--- config.mk ---
export PLATFORM = asap7
export DESIGN_NAME = led_pwm_bank
export DESIGN_NICKNAME = d
export VERILOG_FILES = /design/src/rtl/led_pwm_bank.sv
export SDC_FILE = /design/constraint.sdc
export NUM_CORES = 1
export LEC_CHECK = 0
export ABC_CLOCK_PERIOD_IN_PS = 330
export BUFFER_PORTS_ARGS = -buffer_cell BUFx4_ASAP7_75t_R
export CORE_AREA = 1 1 14.8 15
export CORNER = BC
export DETAILED_ROUTE_END_ITERATION = 16
export DIE_AREA = 0 0 15.8 16
export PLACE_DENSITY = 0.4
export RECOVER_POWER = 100
export SETUP_SLACK_MARGIN = 15.0
export SLEW_MARGIN = 0
export SYNTH_ARGS = -nofsm -noshare
export SYNTH_HDL_FRONTEND = slang
export SYNTH_SLANG_ARGS = --single-unit
--- constraint.sdc ---
# times in ps, capacitances in fF
create_clock -name CLK -period 330 [get_ports CLK]
set_input_delay 16.5 -clock CLK [delete_from_list [all_inputs] [get_ports CLK]]
set_output_delay 16.5 -clock CLK [all_outputs]
set_load 3 [all_outputs]
--- src/rtl/led_pwm_bank.sv ---
// led_pwm_bank: a bank of LED drivers sharing one free-running prescale counter.
// Each channel is independently off, on, blinking (counter MSB) or PWM-dimmed.
// PWM duty values pass through a per-channel shadow register that only reloads
// at the start of a PWM period, so a duty change never produces a runt pulse.
//
// Handshake: there is none. MODE is sampled every cycle. DUTY is sampled only
// in the cycle where the low counter field is all-ones and EN is high.
module led_pwm_bank #(
    parameter int WIDTH      = 22,
    parameter int CHANNELS   = 4,
    parameter int DUTY_WIDTH = 8
) (
    input  logic                           CLK,
    input  logic                           RESETN,
    input  logic                           EN,
    input  logic [2*CHANNELS-1:0]          MODE,
    input  logic [DUTY_WIDTH*CHANNELS-1:0] DUTY,
    output logic [CHANNELS-1:0]            LED,
    output logic [WIDTH-1:0]               COUNT,
    output logic                           TICK
);

    localparam logic [1:0] MODE_OFF   = 2'b00;
    localparam logic [1:0] MODE_ON    = 2'b01;
    localparam logic [1:0] MODE_BLINK = 2'b10;

    localparam logic [WIDTH-1:0] COUNT_ONE = {{(WIDTH-1){1'b0}}, 1'b1};

    logic [WIDTH-1:0]                     count_q, count_d;
    logic [CHANNELS-1:0][DUTY_WIDTH-1:0]  sh_q, sh_d;
    logic [CHANNELS-1:0]                  led_q, led_d;
    logic                                 tick_q, tick_d;

    logic [DUTY_WIDTH-1:0]                low_field;
    logic                                 low_wrap;

    // PWM phase is the low field of the shared counter; its wrap marks a period start
    always_comb begin
        low_field = count_q[DUTY_WIDTH-1:0];
        low_wrap  = EN && (low_field == {DUTY_WIDTH{1'b1}});
    end

    // Next-state for counter, wrap pulse, duty shadows and LED drive
    always_comb begin
        count_d = EN ? (count_q + COUNT_ONE) : count_q;
        tick_d  = EN && (count_q == {WIDTH{1'b1}});
        sh_d    = sh_q;
        led_d   = '0;
        for (int c = 0; c < CHANNELS; c++) begin
            if (low_wrap) begin
                sh_d[c] = DUTY[c*DUTY_WIDTH +: DUTY_WIDTH];
            end
            // LED uses the shadow as it stands this cycle, so a freshly
            // loaded duty first shows on the LED sample for L = 0.
            case (MODE[2*c +: 2])
                MODE_OFF:   led_d[c] = 1'b0;
                MODE_ON:    led_d[c] = 1'b1;
                MODE_BLINK: led_d[c] = count_q[WIDTH-1];
                default:    led_d[c] = (low_field < sh_q[c]);
            endcase
        end
    end

    // State registers with asynchronous active-low clear
    always_ff @(posedge CLK or negedge RESETN) begin
        if (!RESETN) begin
            count_q <= '0;
            sh_q    <= '0;
            led_q   <= '0;
            tick_q  <= 1'b0;
        end else begin
            count_q <= count_d;
            sh_q    <= sh_d;
            led_q   <= led_d;
            tick_q  <= tick_d;
        end
    end

    assign LED   = led_q;
    assign COUNT = count_q;
    assign TICK  = tick_q;

endmodule

### After elaboration in Yosys (flattened, before gate mapping)

Index checks and enable logic that the tools add are counted.

* flip-flop bits (word level): 59

* magnitude comparators: 4
* multiplexer cells: 4
* add/sub/neg operators: 1
* equal/unequal tests: 10
* reductions and logical operators: 6

Operators by type and width (number)
* $lt 8x8->1: 4
* $add 22x1->22 const B: 1
* $eq 22x22->1 const B: 1
* $pmux 1 s3: 4
* $eq 2x1->1 const B: 4
* $eq 2x2->1 const B: 4
* $eq 8x8->1 const B: 1
* $logic_not 2->1: 4
* $logic_and 1x1->1: 2

### Longest topological paths before layout

* depth after elaboration: 2
* gate-level depth with buffers: 8

### Worst setup path before layout

Ideal clock, no wire load.

* path kind: reg2reg
* from: reg count_q[7] (netlist: COUNT[7])
* to: reg count_q[21] (netlist: COUNT[21])
* path buffers: 3
* cell stages (with the launch flop): 9
* path slack: 83.7 ps
* required time: 314.4 ps
* setup time: 15.6 ps
* arrival time: 230.7 ps
* cell sequence: DFFASRHQNx1 -> BUFx3 -> OR4x1 -> OR5x1 -> BUFx3 -> OR5x1 -> BUFx3 -> OR5x1 -> XNOR2x1

* longest elaborated chain between the ends: 1

Ends and longest elaborated chain
* start, declared: RTL line 29 `logic [WIDTH-1:0] count_q, count_d;`
* start signal, assigned: RTL line 72 `count_q <= count_d;`
* $add 22x1->22: RTL line 45 `count_d = EN ? (count_q + COUNT_ONE) : count_q;`

No other way between the ends.
A chain may end at the register's enable or synchronous reset.

### Worst setup path in the final report

* from: reg count_q[5] (netlist: COUNT[5])
* to: reg count_q[14] (netlist: COUNT[14])

The elaborated chain is that of the path after synthesis.

==> metrics.cfg <==
[synthesis]
yosysMostFrequentCell=DFFASRHQNx1
synth_cell_types=30
yosys.area_share.simple_pct=15.42
synth_top_area_cell=DFFASRHQNx1
yosysWarningCount=1
synth_area_leaders=DFFASRHQNx1, OA21x2, NAND2x1, XNOR2x2, INVx1
syn_area_um2=46.80
yosys.area_share.xor_xnor_pct=9.283
synth_seq_area_share_pct=47.79
synth_ff_type=DFFASRHQNx1
ys_ff_latch=59
synth_common_cells=DFFASRHQNx1, INVx1, NAND2x1
syn-mean-instance-area_um2=0.1524
async_reset_ff_share_pct=100.0
synth_top_area_share_pct=47.79
synth_compound_area_share_pct=21.03
syn_inst=307
synth_comb_area_leader=compound AO/OA/AOI/OAI gates
synthAdderAreaFrac_pct=0

[worst_hold_path]
hold_class=in2reg
min_path_cells=4
worstHoldStart=MODE[2]
hold_path_end=LED[1]

[pwr]
power_uw=1392
p_int_uw=924.4
p_comb_share_pct=44.8
p_sw_uw=467.9
p_leak_uw=0.03436
clock_power_share_pct=17.5
p_sw_share_pct=33.61
p_seq_share_pct=37.8
power_density_nw_per_um2=21300
peakVddDrop_mv=4.112

[sta]
max_freq_mhz=3013
fin_ws_ps=-1.870
finalHoldViolCount=0
max_slew_margin_pct=22.82
tns_ps=-1.870
setup_violations=1
min_period_ps=331.9
fin_crit_sh_pct=100.6
worst_slew_pin_slew_ps=247.0
fin_hold_ws_ps=2.500
drv_slew=0
rsz0062_at_grt=no
fin_worst_skew_ps=2.307

[worst_setup_path]
r2r_cells=6
rrSetupSlack_ps=-2
critPathKind=reg2reg
crit_top_cell=OR4x1
crit-reg2reg-launch=COUNT[5]
worstSetupStartpointType=flop
cp-end-kind=flop
max_stage_delay_ps=64
critPathLaunch=COUNT[5]
worstPathMaxFanout=70
r2r_end=COUNT[14]
cp_cell_sequence=OR4x1 > OR5x2 > BUFx6f > OR4x1 > OAI21x1 > AND2x2
crit_required_ps=363
slowest_stage=DFFASRHQNx1
cp.arrival_ps=365

[layout]
final_util_pct=34.48
stdcell_area_um2=65.38
antenna_cells=0
nets=544
final_layout_size_suffix_gt1_share_pct=49.60
area_growth_pct=39.69

[cts]
cts_buffers=9
cts_tree=built
clk_latency_ps=46
clock_path_buffers=2
htree_levels=3
path_clk_slew_ps=14
postCtsSetupBuffers=0
cts_sinks=59
cts_root_buf=BUFx4

[detailed_routing]
drcViolationCount=0
avgViaCountPerCell=5.655
routedWlPerCell_um=1.666
num_vias=3438
ant_nets=0
drt_iter0_drc=119
routed_wl_um=1013
dr.pass1.iters=3

[global_route]
grt_max_degree=71
grt_pass1_vias=3366
grt_pass1_wl_um=1633
grtUsageTotal_pct=5.130
grt_overflow=0

[floorplan]
start_util_pct=24.68
dieArea_um2=252.8
io_pins=70
rows=51
die_x_um=15.80
die_y_um=16
core_um2=189.6

[placement]
place_area_um2=58.28
hpwl_um=723.9
port_buffers=69
gp_congestion=0.5202

[run_status]
violations=negative setup slack
status=complete, but fails checks

[flow_run]
cap_viol_max_count=0

## final cells by class
cell class | count | area [µm²]
Multi-Input combinational cell | 191 | 21.42
Clock buffer | 16 | 1.954
Inverter | 40 | 1.750
Sequential cell | 59 | 22.37
Tie cell | 59 | 2.581
Timing Repair Buffer | 141 | 12.33
Tap cell | 102 | 2.974
Fill cell | 983 | 124.2
## layout by cell type, fill, tap and decap left out, drive strengths merged
cell,instances
OAI21,9
OA22,1
AO221,3
AOI21,3
OR3,13
OA222,1
AND2,11
AO22,6
OR5,3
NAND2,35
OA31,1
NOR2,3
DFFASRHQN,59
AO21,7
OR2,5
TIEHI,59
INV,40
AOI22,1
OA21,34
OA221,2
AND4,1
OR4,8
XNOR2,18
OA211,12
AND3,1
XOR2,9
OAI22,4
BUF,157
## per-layer routing
layer | vias to the layer above | global-route usage, % | routed length [µm]
M7 | - | 0 | 0
M6 | 0 | 0 | 0
M5 | 0 | 2.846 | 57
M4 | 48 | 1.681 | 61
M3 | 127 | 8.751 | 446
M2 | 1906 | 12.20 | 448
M1 | 1357 | - | -
## power by group through the flow
stage / combinational (µW) / clock [µW] / sequential, µW
CTS: 629 / 248 / 528
finish: 623 / 243 / 526
floorplan: 530 / 0 / 488
global placement: 608 / 0 / 534
detailed placement: 608 / 0 / 535
global route: 656 / 256 / 537
## worst max-delay path by stage
stage | cells past startpoint | to | slack, ps
after global placement | 5 | COUNT[21] | 71
after floorplan | 8 | COUNT[21] | 84
after CTS | 5 | COUNT[21] | 68
after global routing | 5 | COUNT[21] | 61
final | 6 | COUNT[14] | -2
after detailed placement | 5 | COUNT[21] | 70
## cell families after synthesis
logic type / count (synthesis)
other: 1
buffers and inverters: 56
XOR/XNOR: 27
flip-flops: 59
AO/OA/AOI/OAI: 84
AND/OR/NAND/NOR: 80
## worst max-delay path: cells and delay by family (launching register included)
kind	cells	cell delay [ps]
AO/OA/AOI/OAI	1	10
buffers and inverters	1	21
flip-flops	1	64
AND/OR/NAND/NOR	4	147
## per-stage QoR
step	setup WS (ps)	cells
6_report	-1.870	608
5_1_grt	60.96	608
4_1_cts	68.04	606
3_5_place_dp	69.86	521
3_3_place_gp	71.04	521
2_1_floorplan	83.67	365
## flip-flops by register name (all words and copies together) (netlist names)
| register | flops |
|---|---|
| LED | 4 |
| COUNT | 22 |
| TICK | 1 |
| sh_q | 32 |
## what timing repair did
action                                  4_1_cts  5_1_grt
endpoints found under the setup margin        0        0
hold buffers                                 69        2
gates resized for setup                       0        0
endpoints found under the hold margin        97        2
Power figures use the tool's default switching activity.
